--- src/rtl/vga_timing_pkg.sv ---
// Shared types and 640x480@60 default timing for the raster timing generator.
package vga_timing_pkg;

  typedef enum logic [1:0] {
    PH_ACTIVE,
    PH_FRONT,
    PH_SYNC,
    PH_BACK
  } phase_e;

  localparam int DEF_H_ACTIVE = 640;
  localparam int DEF_H_FP     = 16;
  localparam int DEF_H_SYNC   = 96;
  localparam int DEF_H_BP     = 48;
  localparam int DEF_V_ACTIVE = 480;
  localparam int DEF_V_FP     = 10;
  localparam int DEF_V_SYNC   = 2;
  localparam int DEF_V_BP     = 33;

  function automatic int axis_total(input int act, input int fp, input int syn, input int bp);
    return act + fp + syn + bp;
  endfunction

endpackage

--- src/rtl/vga_axis_counter.sv ---
// One raster axis: position counter plus ACTIVE/FRONT/SYNC/BACK phase FSM, both
// stepped together on 'adv'; 'wrap' flags the last position of the axis.
module vga_axis_counter
  import vga_timing_pkg::*;
#(
  parameter int   ACTIVE = DEF_H_ACTIVE,
  parameter int   FP     = DEF_H_FP,
  parameter int   SYNC   = DEF_H_SYNC,
  parameter int   BP     = DEF_H_BP,
  parameter logic POL    = 1'b0,
  parameter int   CNT_W  = 10
) (
  input  logic             clk_pix,
  input  logic             rst_n,
  input  logic             adv,
  output logic [CNT_W-1:0] cnt,
  output logic             sync,
  output logic             wrap,
  output logic             active_next
);

  localparam int TOTAL = axis_total(ACTIVE, FP, SYNC, BP);
  localparam logic [CNT_W-1:0] LAST_ACT  = CNT_W'(ACTIVE - 1);
  localparam logic [CNT_W-1:0] LAST_FP   = CNT_W'(ACTIVE + FP - 1);
  localparam logic [CNT_W-1:0] LAST_SYNC = CNT_W'(ACTIVE + FP + SYNC - 1);
  localparam logic [CNT_W-1:0] LAST      = CNT_W'(TOTAL - 1);

  if (ACTIVE < 1 || FP < 1 || SYNC < 1 || BP < 1) begin : g_bad_field
    $error("vga_axis_counter: every timing field must be >= 1");
  end
  if (TOTAL - 1 >= (2 ** CNT_W)) begin : g_bad_width
    $error("vga_axis_counter: CNT_W too narrow for the axis total");
  end

  logic [CNT_W-1:0] cnt_reg, cnt_next;
  phase_e           phase_reg, phase_next;
  logic             sync_reg, sync_next;

  always_ff @(posedge clk_pix or negedge rst_n) begin
    if (!rst_n) begin
      cnt_reg   <= LAST;
      phase_reg <= PH_BACK;
      sync_reg  <= ~POL;
    end else begin
      cnt_reg   <= cnt_next;
      phase_reg <= phase_next;
      sync_reg  <= sync_next;
    end
  end

  assign wrap = (cnt_reg == LAST);

  // Phase moves on the same step that crosses its boundary, so syncs never lag the count.
  always_comb begin
    cnt_next   = cnt_reg;
    phase_next = phase_reg;
    if (adv) begin
      cnt_next = wrap ? '0 : cnt_reg + CNT_W'(1);
      case (phase_reg)
        PH_ACTIVE: if (cnt_reg == LAST_ACT)  phase_next = PH_FRONT;
        PH_FRONT:  if (cnt_reg == LAST_FP)   phase_next = PH_SYNC;
        PH_SYNC:   if (cnt_reg == LAST_SYNC) phase_next = PH_BACK;
        PH_BACK:   if (wrap)                 phase_next = PH_ACTIVE;
        default:                             phase_next = PH_BACK;
      endcase
    end
    sync_next   = (phase_next == PH_SYNC) ? POL : ~POL;
    active_next = (phase_next == PH_ACTIVE);
  end

  assign cnt  = cnt_reg;
  assign sync = sync_reg;

endmodule

--- src/rtl/vga_timing_gen.sv ---
// Raster timing generator: registered, mutually aligned coordinates, syncs and strobes.
// Optional frame counter built only when VTG_FRAME_CNT_EN is defined.
module vga_timing_gen
  import vga_timing_pkg::*;
#(
  parameter int   H_ACTIVE = DEF_H_ACTIVE,
  parameter int   H_FP     = DEF_H_FP,
  parameter int   H_SYNC   = DEF_H_SYNC,
  parameter int   H_BP     = DEF_H_BP,
  parameter int   V_ACTIVE = DEF_V_ACTIVE,
  parameter int   V_FP     = DEF_V_FP,
  parameter int   V_SYNC   = DEF_V_SYNC,
  parameter int   V_BP     = DEF_V_BP,
  parameter logic H_POL    = 1'b0,
  parameter logic V_POL    = 1'b0,
  parameter int   CNT_W    = 10,
  parameter int   FRAME_W  = 8
) (
  input  logic               clk_pix,
  input  logic               rst_n,
  input  logic               ce,
  output logic [CNT_W-1:0]   pixel_x,
  output logic [CNT_W-1:0]   pixel_y,
  output logic               hsync,
  output logic               vsync,
  output logic               video_active,
  output logic               line_start,
  output logic               frame_start,
  output logic [FRAME_W-1:0] frame_cnt
);

  logic h_wrap, v_wrap, h_active_next, v_active_next, v_adv;
  logic video_active_reg, line_start_reg, frame_start_reg;
  logic line_start_next, frame_start_next;

  assign v_adv = ce & h_wrap;

  vga_axis_counter #(
    .ACTIVE(H_ACTIVE), .FP(H_FP), .SYNC(H_SYNC), .BP(H_BP), .POL(H_POL), .CNT_W(CNT_W)
  ) u_h_axis (
    .clk_pix    (clk_pix),
    .rst_n      (rst_n),
    .adv        (ce),
    .cnt        (pixel_x),
    .sync       (hsync),
    .wrap       (h_wrap),
    .active_next(h_active_next)
  );

  vga_axis_counter #(
    .ACTIVE(V_ACTIVE), .FP(V_FP), .SYNC(V_SYNC), .BP(V_BP), .POL(V_POL), .CNT_W(CNT_W)
  ) u_v_axis (
    .clk_pix    (clk_pix),
    .rst_n      (rst_n),
    .adv        (v_adv),
    .cnt        (pixel_y),
    .sync       (vsync),
    .wrap       (v_wrap),
    .active_next(v_active_next)
  );

  // Strobes derive from the step being taken, so they drop on any edge without ce.
  assign line_start_next  = ce & h_wrap;
  assign frame_start_next = ce & h_wrap & v_wrap;

  always_ff @(posedge clk_pix or negedge rst_n) begin
    if (!rst_n) begin
      video_active_reg <= 1'b0;
      line_start_reg   <= 1'b0;
      frame_start_reg  <= 1'b0;
    end else begin
      video_active_reg <= h_active_next & v_active_next;
      line_start_reg   <= line_start_next;
      frame_start_reg  <= frame_start_next;
    end
  end

  assign video_active = video_active_reg;
  assign line_start   = line_start_reg;
  assign frame_start  = frame_start_reg;

`ifdef VTG_FRAME_CNT_EN
  logic [FRAME_W-1:0] frame_cnt_reg;

  always_ff @(posedge clk_pix or negedge rst_n) begin
    if (!rst_n) begin
      frame_cnt_reg <= '0;
    end else if (frame_start_next) begin
      frame_cnt_reg <= frame_cnt_reg + FRAME_W'(1);
    end
  end

  assign frame_cnt = frame_cnt_reg;
`else
  assign frame_cnt = '0;
`endif

endmodule

--- config.mk ---
export PLATFORM = ihp-sg13g2
export DESIGN_NAME = vga_timing_gen
export DESIGN_NICKNAME = d
export VERILOG_FILES = /design/src/rtl/vga_timing_pkg.sv /design/src/rtl/vga_axis_counter.sv /design/src/rtl/vga_timing_gen.sv
export SDC_FILE = /design/constraint.sdc
export NUM_CORES = 1
export LEC_CHECK = 0
export BUFFER_PORTS_ARGS = -buffer_cell sg13g2_buf_2
export CAP_MARGIN = 20
export CORE_MARGIN = 24
export CORE_UTILIZATION = 49
export CTS_CLUSTER_DIAMETER = 100
export CTS_CLUSTER_SIZE = 8
export DETAILED_ROUTE_END_ITERATION = 16
export HOLD_SLACK_MARGIN = 0.03
export PLACE_DENSITY = 0.74
export SKIP_LAST_GASP = 1
export SYNTH_ARGS = -nofsm -noshare
export SYNTH_HDL_FRONTEND = slang
export SYNTH_SLANG_ARGS = --single-unit
--- constraint.sdc ---
create_clock -name clk_pix -period 1.3 [get_ports clk_pix]
set_input_delay 0.195 -clock clk_pix [delete_from_list [all_inputs] [get_ports clk_pix]]
set_output_delay 0.195 -clock clk_pix [all_outputs]
set_load 0.02 [all_outputs]
==> reports/summary.txt, run 1 <==
==================================================================================================
Core Footprint                                                                            5520 um2
Die span in x                                                                               125 um
Mapped Cells                                                                                   176
Mapped Avg Cell Area                                                                      16.4 um2
Final layout net count                                                                         249
Hold crit path type                                                                         in2reg
Final Hold Viols                                                                                 0
1st-pass router iterations                                                                       4
Portion of total power attributed to sequential cells                                        57.9%
Critical path data arrival time                                                            1.32 ns
Psw                                                                                       0.629 mW
Via count of the first global-routing pass                                                    1496
Antenna Cells                                                                                    0
VDD IR-drop max                                                                            4.92 mV
DRC                                                                                              0
Area grow syn2layout                                                                         23.3%
Critical path launch point type                                                          flip-flop
Highest clock rate                                                                       0.808 GHz
Final min period                                                                           1.24 ns
Clock transition time at the flip-flop clock pins of the worst setup and hold paths        0.04 ns
Largest family of logic cells by synthesized area                                     simple AND/OR/NAND/NOR gates
Most common cell after layout, fill and taps aside                                    sg13g2_buf_2
Initial core utilization                                                                     52.4%
Cell internal pwr                                                                          1.84 mW
Routed WL per cell                                                                         23.7 um
Sw Ratio                                                                                     25.4%
Area of the die                                                                          15600 um2
Tapcell Cnt                                                                                      0
Xor and xnor fraction of the mapped netlist area                                             6.52%
I/O pin total                                                                                   36
Insertion delay to the later sink of the worst-skew pair                                   0.22 ns
Detailed Route Iter0 Violations                                                                 97
Height of the die                                                                           125 um
Share of layout cells above drive strength 1                                                 23.1%
Setup crit end kind                                                                      flip-flop
Setup-failing EPs final                                                                          0
Simple-gate share of the synthesized area                                                    30.2%
Startpoint-to-endpoint class of the critical path                                          reg2reg
Overall power                                                                              2.47 mW
Launch point of the worst reg-to-reg path                                             u_h_axis.cnt[2]
Clock skew                                                                              0.00383 ns
Port Buf Inserts                                                                                27
Leakage power                                                                               138 nW
DP Area                                                                                   3260 um2
Largest net degree at the start of global routing                                                9
Ratio of final minimum period to clock period                                                95.2%
H-Tree Depth                                                                                     3
Detail Route Antenna Nets                                                                        0
Remaining Overflow, GRT                                                                          0
Summed instance area of the synthesized netlist                                           2890 um2
Initial antenna violation count                                                                  0
Post-route worst setup slack                                                             0.0627 ns
Top library cells by usage in the layout, fill and taps aside                         33 x sg13g2_buf_2, 27 x sg13g2_dfrbpq_1, 27 x sg13g2_buf_1
Final-layout worst hold slack                                                             0.138 ns
Hold buffer count at cts                                                                         0
Count of state elements after synthesis                                                         29
Clk network pwr share                                                                        19.0%
Cts bufs inserted                                                                                9
Count of fill cells added during filler insertion                                              289
Global-route wire length before repair                                                     9440 um
Multiplexer share of the synthesized area                                                       0%
Power Density                                                                           694 nW/um2
Relative max-transition margin                                                               90.9%
YS warnings                                                                                      1
Critical Path Start                                                                   u_h_axis.cnt[2]
Detailed placement HPWL                                                                    4590 um
Share of the yosys chip area belonging to registers                                          49.1%
Final GP Congestion                                                                          0.514
Leading register cell type out of synthesis                                           sg13g2_dfrbpq_1
Total vias in the final route                                                                 1482
Aggregate routed wire length                                                               5850 um
Worst-path fanout max                                                                            6
Clock sinks                                                                                     29
Share of the synthesized area in compound gates (AO/OA/AOI/OAI)                              5.52%
Total GRT Usage                                                                              5.47%
CP required                                                                                1.38 ns
Post-layout instance area                                                                 3570 um2
Transition time at the pin with the least slew margin                                     0.227 ns
Hold_sp                                                                                         ce
Root buffer selected by CTS                                                           sg13g2_buf_4
Setup slack at placement                                                               -0.00580 ns
Slew Limit Fails                                                                                 0
TritonCTS clock tree                                                                          done
Synth cell types                                                                                31
Comb power frac                                                                              23.0%
Routed vias/inst                                                                              6.00
Placement row count                                                                             19
Max-fanout violation count                                                                       0
Status                                                                                finished clean
Maximum clock insertion buffer count                                                             2
Max Cap Viol                                                                                     0
==================================================================================================
path summary, 6_finish.rpt:
| path | cells after the start | to | slack, ns |
|---|---|---|---|
| worst min register to register | 1 | u_v_axis.cnt[7] | 0.30 |
| min in group asynchronous | 1 | u_h_axis.cnt[7] | 0.19 |
| worst max-delay path | 6 | video_active | 0.06 |
| max in group asynchronous | 2 | u_v_axis.cnt[3] | 0.82 |
| worst min-delay path | 2 | u_h_axis.cnt[0] | 0.14 |
| worst max register to register | 6 | video_active | 0.06 |
synthesized netlist by cell type (5+ instances only):
library cell,number,area [um2]
sg13g2_inv_1,18,98.0
sg13g2_nand2_1,7,50.8
sg13g2_buf_1,8,58.1
sg13g2_nor4_1,8,87.1
sg13g2_nand3_1,10,90.7
sg13g2_o21ai_1,8,72.6
sg13g2_or3_1,5,63.5
sg13g2_nor2b_1,6,54.4
sg13g2_xnor2_1,9,131
sg13g2_dfrbpq_1,29,1420
sg13g2_nor2_1,16,116
sg13g2_nor3_1,9,81.6
routing by layer:
layer	vias to the layer above	routed length [um]	global-route usage, %
Metal5	-	0	0
Metal1	759	-	-
Metal4	0	204	0
Metal2	676	3010	13.6
Metal3	47	2640	8.80
kinds of logic after synthesis:
group | Yosys count
AOI/OAI and AO/OA | 16
DFF | 29
buffers and inverters | 30
other | 1
and+or+nand+nor | 87
xor gates and xnor gates | 13
metrics by stage:
stage / util, % / setup TNS, ns / std cells
2_1_floorplan: - / 0 / 183
6_report: 64.6 / 0 / 247
3_5_place_dp: 59.1 / -0.00580 / 227
5_1_grt: 64.6 / -0.00636 / 247
3_3_place_gp: 59.1 / 0 / 227
4_1_cts: 61.8 / 0 / 239
area by class of cell:
cell class	instances	area, um2	area share, %
multi-input cells	116	1270	35.5
clock inverters	3	16.3	0.458
repair buffers	64	572	16.0
inverters	18	98.0	2.75
tie cells	8	58.1	1.63
clock buffers	9	131	3.66
flip-flops and latches	29	1420	39.9
critical path, stage by stage, from the launching register on:
cell and delay [ns]:
sg13g2_dfrbpq_1 0.20, sg13g2_buf_8 0.09, sg13g2_or4_1 0.22, sg13g2_nor4_2 0.17, sg13g2_a21oi_2 0.10, sg13g2_or3_1 0.17
sg13g2_nor4_2 0.14
power groups by stage:
| stage | registers, mW | logic [mW] | clock network (mW) |
|---|---|---|---|
| 2_1_floorplan | 1.47 | 0.348 | 0 |
| 3_3_place_gp | 1.43 | 0.517 | 0 |
| 3_5_place_dp | 1.44 | 0.528 | 0 |
| 4_1_cts | 1.42 | 0.532 | 0.482 |
| 5_1_grt | 1.44 | 0.630 | 0.526 |
| 6_report | 1.43 | 0.569 | 0.471 |
timing repair:
| item | in CTS | in global routing |
|---|---|---|
| gates resized for setup | 0 | 15 |
| endpoints found under the setup margin | 0 | 8 |
| setup buffers | 0 | 8 |
Power figures use the tool's default switching activity.
==> run 2: changes to the inputs <==
- ABC_AREA: not set -> 1
- PLACE_DENSITY: 0.74 -> 0.75
==> run 2 against run 1 <==
Die area down 3.3%. Sequential share of layout area up 4.0 points. Global-route usage down 1.1 points. Flip-flop and latch count unchanged. Hold slack better by 0.026 ns. Clock skew up 0.0020 ns. Cell area down 9.3%. Maximum frequency up 4.1%. Critical path type unchanged. Routed wire length down 19%. Clock power up 0.8%. Final cell count down 1.2%. Via count down 16%.
==> reports/summary.txt, run 2 <==
==================================================================================================
Yosys top cell area share                                                                    51.9%
Hold Crit Depth                                                                                  2
Clock transition time at the flip-flop clock pins of the worst setup and hold paths        0.04 ns
Area of the die                                                                          15100 um2
Hold_sp                                                                                         ce
I/O pin total                                                                                   36
Setup crit end kind                                                                      flip-flop
DRC                                                                                              0
Clock sinks                                                                                     29
Height of the die                                                                           123 um
Final layout net count                                                                         246
Maximum clock insertion buffer count                                                             2
Die span in x                                                                               123 um
Routed WL per cell                                                                         19.5 um
H-Tree Depth                                                                                     3
Peak per-stage delay on the critical path                                                  0.21 ns
Hold buffer count at cts                                                                         0
Slew Limit Fails                                                                                 0
Critical path launch point type                                                          flip-flop
Relative max-transition margin                                                               90.9%
Synth cell types                                                                                19
Hold crit path type                                                                         in2reg
Mapped Cells                                                                                   193
Slack of the worst reg-to-reg path                                                         0.11 ns
Total GRT Usage                                                                              4.40%
Critical Path Start                                                                   u_h_axis.cnt[1]
Port Buf Inserts                                                                                27
Max-fanout violation count                                                                       0
Wire length on Metal2                                                                      2700 um
DP Area                                                                                   3050 um2
1st-pass router iterations                                                                       4
Leakage power                                                                               144 nW
CP required                                                                                1.38 ns
Mapped Avg Cell Area                                                                      14.2 um2
Insertion delay to the later sink of the worst-skew pair                                   0.21 ns
Via count of the first global-routing pass                                                    1291
Detailed Route Iter0 Violations                                                                 46
Routed vias/inst                                                                              5.09
Highest-delay cell along the critical path                                            sg13g2_dfrbpq_1
Critical path data arrival time                                                            1.26 ns
Remaining Overflow, GRT                                                                          0
Antenna Cells                                                                                    0
Largest cells by area after synthesis                                                 sg13g2_dfrbpq_1 52%, sg13g2_nand2_1 11%, sg13g2_nor2_1 6.4%
Global-route wire length before repair                                                     7470 um
TritonCTS clock tree                                                                          done
Detailed placement HPWL                                                                    3790 um
Top library cells by usage in the layout, fill and taps aside                         41 x sg13g2_nand2_1, 34 x sg13g2_inv_1, 29 x sg13g2_dfrbpq_1, 29 x sg13g2_buf_2, 23 x sg13g2_nor2_1
Initial antenna violation count                                                                  0
Cells traversed along the worst timing path                                           nor2_2 > nand3_1 > nor2_2 > buf_2 > nand2_1 > nor2_2 > nand2_1 > inv_1 > nor2_1 > o21ai_1
Cts bufs inserted                                                                                9
Unrepaired setup endpoints after global routing                                               true
Leading register cell type out of synthesis                                           sg13g2_dfrbpq_1
Largest net degree at the start of global routing                                                9
Launch point of the worst reg-to-reg path                                             u_h_axis.cnt[1]
Status                                                                                finished clean
Final min period                                                                           1.19 ns
Amount of wire on Metal4 after detailed routing                                              90 um
Clock skew                                                                              0.00584 ns
Post-layout instance area                                                                 3230 um2
Reg2reg path depth                                                                              10
Worst reg2reg path endpoint                                                           u_h_axis.cnt[9]
Initial core utilization                                                                     51.2%
Power Density                                                                           701 nW/um2
YS warnings                                                                                      1
Cell type with the highest aggregate area in the netlist                              sg13g2_dfrbpq_1
Max Cap Viol                                                                                     0
VDD IR-drop max                                                                            6.99 mV
Share of the yosys chip area belonging to registers                                          51.9%
Crit path top cell by count                                                           sg13g2_nor2_2
Tapcell Cnt                                                                                      0
Setup-failing EPs final                                                                          0
Wire length on Metal3                                                                      1980 um
Final GP Congestion                                                                          0.463
Placement row count                                                                             19
Min-Delay Endpoint                                                                    u_h_axis.cnt[0]
Core Footprint                                                                            5340 um2
Cell types with the highest counts after synthesis                                    42 x sg13g2_nand2_1, 31 x sg13g2_inv_1, 29 x sg13g2_dfrbpq_1
Final standard cell utilization of the core                                                  60.5%
Startpoint-to-endpoint class of the critical path                                          reg2reg
Transition time at the pin with the least slew margin                                     0.227 ns
Summed instance area of the synthesized netlist                                           2740 um2
Ratio of final minimum period to clock period                                                91.4%
Most used standard cell by instance count after synthesis                             sg13g2_nand2_1
Worst-path fanout max                                                                            4
Count of state elements after synthesis                                                         29
Final Hold Viols                                                                                 0
Detail Route Antenna Nets                                                                        0
Aggregate routed wire length                                                               4760 um
Share of layout cells above drive strength 1                                                 19.3%
Most common cell after layout, fill and taps aside                                    sg13g2_nand2_1
Root buffer selected by CTS                                                           sg13g2_buf_4
Highest clock rate                                                                       0.841 GHz
Area grow syn2layout                                                                         18.2%
Total vias in the final route                                                                 1241
==================================================================================================
-- run 2: cell count changes after synthesis, moves of 5 or more --
cell / change
sg13g2_inv_1: +13
sg13g2_nand2_1: +35
sg13g2_nor2_1: +8
sg13g2_nor4_1: -8
sg13g2_or3_1: -5
-- run 2: stage by stage --
step	power (mW)	setup slack, ns	TNS, ns	std cells	hold slack (ns)
floorplan	1.66	0.150	0	200	0.268
global placement	1.80	0.110	0	230	0.291
detailed placement	1.81	0.0820	0	230	0.296
CTS	2.28	0.0649	0	242	0.151
global route	2.37	-0.0468	-0.0522	244	0.145
finish	2.27	0.111	0	244	0.164
-- run 2: worst max path at each step --
stage,endpoint,slack (ns)
2_1_floorplan,u_v_axis.cnt[9],0.15
4_1_cts,u_v_axis.cnt[7],0.06
3_3_place_gp,u_v_axis.cnt[7],0.11
5_1_grt,video_active,-0.05
6_report,u_h_axis.cnt[9],0.11
3_5_place_dp,u_v_axis.cnt[7],0.08
-- run 2: power by group --
| group | internal [mW] | switching, mW |
|---|---|---|
| clock | 0.259 | 0.215 |
| sequential | 1.36 | 0.0735 |
| combinational | 0.143 | 0.216 |
| total | 1.76 | 0.505 |
-- run 2: timing repair --
item | in CTS | in global routing
resized for setup | 0 | 6
endpoints found under the setup margin | 0 | 9
setup buffers | 0 | 2
-- run 2: layer usage --
| metal | global-route usage (%) | part of all wire, % | vias to the layer above |
|---|---|---|---|
| Metal5 | 0 | 0 | - |
| Metal1 | - | - | 703 |
| Metal4 | 0 | 1.9 | 0 |
| Metal3 | 6.71 | 41 | 17 |
| Metal2 | 11.4 | 57 | 521 |
-- run 2: layout make-up --
type	count	area, um2
tie cells	8	58.1
clock buffers	9	131
flip-flops and latches	29	1420
multi-input cells	122	1080
inverters	32	176
fillers	305	2110
repair buffers	41	350
clock inverters	3	16.3
-- run 2: worst max-delay path: cells and delay by family, from the launching register on --
family,cells,cell delay (ns)
AO/OA/AOI/OAI,1,0.10
AND/OR/NAND/NOR,7,0.60
flip-flops,1,0.21
buffers and inverters,2,0.15
-- run 2: kinds of logic after synthesis --
family                 Yosys count  synth area share, %
XOR/XNOR                        11                 5.84
flip-flops                      29                 51.9
buffers and inverters           41                 9.08
AND/OR/NAND/NOR                 96                 27.9
AO/OA/AOI/OAI                   15                 4.97
other                            1                0.265
==> run 3: changes to the inputs <==
- BUFFER_PORTS_ARGS: -buffer_cell sg13g2_buf_2 -> -buffer_cell sg13g2_buf_4
==> run 3 against run 2 <==
Flip-flop and latch count did not move. Clock-buffer cell count did not move. Sequential share of layout area fell by 2.3 points. Routed wire length rose by 2.6%. Sequential power barely moved. Clock skew fell by 0.0015 ns. Register-to-register slack barely moved. Non-clock buffer count rose by 4. Cell area rose by 6.0%. Total power rose by 3.1%. Final cell count rose by 1.6%. Critical path type unchanged. Critical endpoint is now u_v_axis.cnt[7].
==> reports/summary.txt, run 3 (synthesis results as in run 2) <==
==================================================================================================
Wire length on Metal2                                                                      2750 um
Number of standard cells in the layout, taps in and fillers out                                248
Highest clock rate                                                                       0.833 GHz
Transition time at the pin with the least slew margin                                     0.207 ns
Total instance count after detailed placement                                                  230
Overall power                                                                              2.33 mW
Ratio of final minimum period to clock period                                                92.3%
Max-fanout violation count                                                                       0
Clock sinks                                                                                     29
Total negative slack for setup checks                                                         0 ns
Count of fill cells added during filler insertion                                              284
Wire length on Metal3                                                                      2100 um
Detail Route Antenna Nets                                                                        0
Crit path top cell by count                                                           sg13g2_nor2_2
Final GP Congestion                                                                          0.463
Initial antenna violation count                                                                  0
Cells traversed along the worst timing path                                           nor2_2 > nand3_1 > nor2_2 > nand2_2 > buf_2 > nor2_1 > nand2_1 > xnor2_1
Area of the die                                                                          15100 um2
Detailed placement HPWL                                                                    3860 um
Status                                                                                finished clean
Cts bufs inserted                                                                                9
Startpoint-to-endpoint class of the critical path                                          reg2reg
Power Density                                                                           681 nW/um2
Tapcell Cnt                                                                                      0
H-Tree Depth                                                                                     3
Final layout net count                                                                         250
Placement row count                                                                             19
Port Buf Inserts                                                                                27
Relative max-transition margin                                                               91.7%
Final min period                                                                           1.20 ns
Hold Crit Depth                                                                                  2
Root buffer selected by CTS                                                           sg13g2_buf_4
Peak per-stage delay on the critical path                                                  0.20 ns
Die span in x                                                                               123 um
Detailed Route Iter0 Violations                                                                 66
Highest-delay cell along the critical path                                            sg13g2_dfrbpq_2
CP required                                                                                1.40 ns
Amount of wire on Metal4 after detailed routing                                              36 um
Via count of the first global-routing pass                                                    1320
1st-pass router iterations                                                                       4
Critical path data arrival time                                                            1.30 ns
Total vias in the final route                                                                 1259
Slew Limit Fails                                                                                 0
Max Cap Viol                                                                                     0
Worst reg2reg path endpoint                                                           u_v_axis.cnt[7]
Total GRT Usage                                                                              4.52%
Hold buffer count at cts                                                                         0
Largest net degree at the start of global routing                                                9
Min-Delay Endpoint                                                                    u_h_axis.cnt[0]
DRC                                                                                              0
Top library cells by usage in the layout, fill and taps aside                         39 x sg13g2_nand2_1, 36 x sg13g2_buf_4, 34 x sg13g2_inv_1
Launch point of the worst reg-to-reg path                                             u_h_axis.cnt[0]
Height of the die                                                                           123 um
Initial core utilization                                                                     51.2%
Hold crit path type                                                                         in2reg
Core Footprint                                                                            5340 um2
Critical path launch point type                                                          flip-flop
Worst-path fanout max                                                                            6
Share of layout cells above drive strength 1                                                 21.8%
Hold_sp                                                                                         ce
Insertion delay to the later sink of the worst-skew pair                                   0.21 ns
Most common cell after layout, fill and taps aside                                    sg13g2_nand2_1
Antenna Cells                                                                                    0
Final Hold Viols                                                                                 0
Clock transition time at the flip-flop clock pins of the worst setup and hold paths        0.04 ns
Setup-failing EPs final                                                                          0
Setup crit end kind                                                                      flip-flop
Leakage power                                                                               136 nW
I/O pin total                                                                                   36
Maximum clock insertion buffer count                                                             2
Clock skew                                                                              0.00437 ns
Reg2reg path depth                                                                               8
Slack of the worst reg-to-reg path                                                          0.1 ns
TritonCTS clock tree                                                                          done
Aggregate routed wire length                                                               4890 um
Global-route wire length before repair                                                     7720 um
VDD IR-drop max                                                                            6.44 mV
Area grow syn2layout                                                                         25.3%
Final-layout worst hold slack                                                             0.142 ns
Final standard cell utilization of the core                                                  64.1%
Remaining Overflow, GRT                                                                          0
Routed vias/inst                                                                              5.08
Routed WL per cell                                                                         19.7 um
==================================================================================================
[run 3: changes by cell type in the layout (fill, tap and decap cells not counted), sizes merged]
cell	delta
buf	+4
[run 3: worst max-delay path, delay by kind of cell, from the launching register on]
| kind | cells | cell delay [ns] |
|---|---|---|
| DFF | 1 | 0.20 |
| buffers and inverters | 1 | 0.13 |
| xor gates and xnor gates | 1 | 0.09 |
| and+or+nand+nor | 6 | 0.65 |
[run 3: stage by stage]
step                setup slack (ns)  cell area [um2]
global placement               0.127             3200
CTS                           0.0559             3340
finish                         0.100             3430
floorplan                      0.150             2790
global route                 -0.0360             3430
detailed placement            0.0721             3200
[run 3: metal layers]
metal	share of wire, %	vias to the layer above	GRT usage, %
Metal5	0	-	0
Metal4	0.74	0	0
Metal3	43	12	7.26
Metal2	56	539	11.3
Metal1	-	708	-
[run 3: what timing repair did]
item / in CTS / in global routing
endpoints found under the setup margin: 0 / 6
setup buffers: 0 / 6
gates resized for setup: 0 / 13
[run 3: how the worst max path moves through the flow]
stage | start | to | slack [ns] | cells past startpoint
2_1_floorplan | u_v_axis.cnt[1] | u_v_axis.cnt[9] | 0.15 | 7
3_3_place_gp | u_v_axis.cnt[2] | u_v_axis.cnt[9] | 0.13 | 8
3_5_place_dp | u_h_axis.cnt[1] | u_v_axis.cnt[9] | 0.07 | 9
4_1_cts | u_h_axis.cnt[1] | u_v_axis.cnt[9] | 0.06 | 9
5_1_grt | u_h_axis.cnt[0] | video_active | -0.04 | 9
6_report | u_h_axis.cnt[0] | u_v_axis.cnt[7] | 0.1 | 8
[run 3: cell type report]
type                            count  area (um2)  share of cell area [%]
Clock inverter                      3        16.3                   0.476
Sequential cell                    29        1430                    41.6
Timing Repair Buffer               45         528                    15.4
Inverter                           32         180                    5.24
Multi-Input combinational cell    122        1090                    31.8
Clock buffer                        9         131                    3.81
Tie cell                            8        58.1                    1.69
[run 3: where the power goes]
part	internal, mW	switching, mW	total (mW)
sequential	1.37	0.0829	1.45
combinational	0.199	0.216	0.415
clock	0.259	0.212	0.471
total	1.82	0.511	2.33
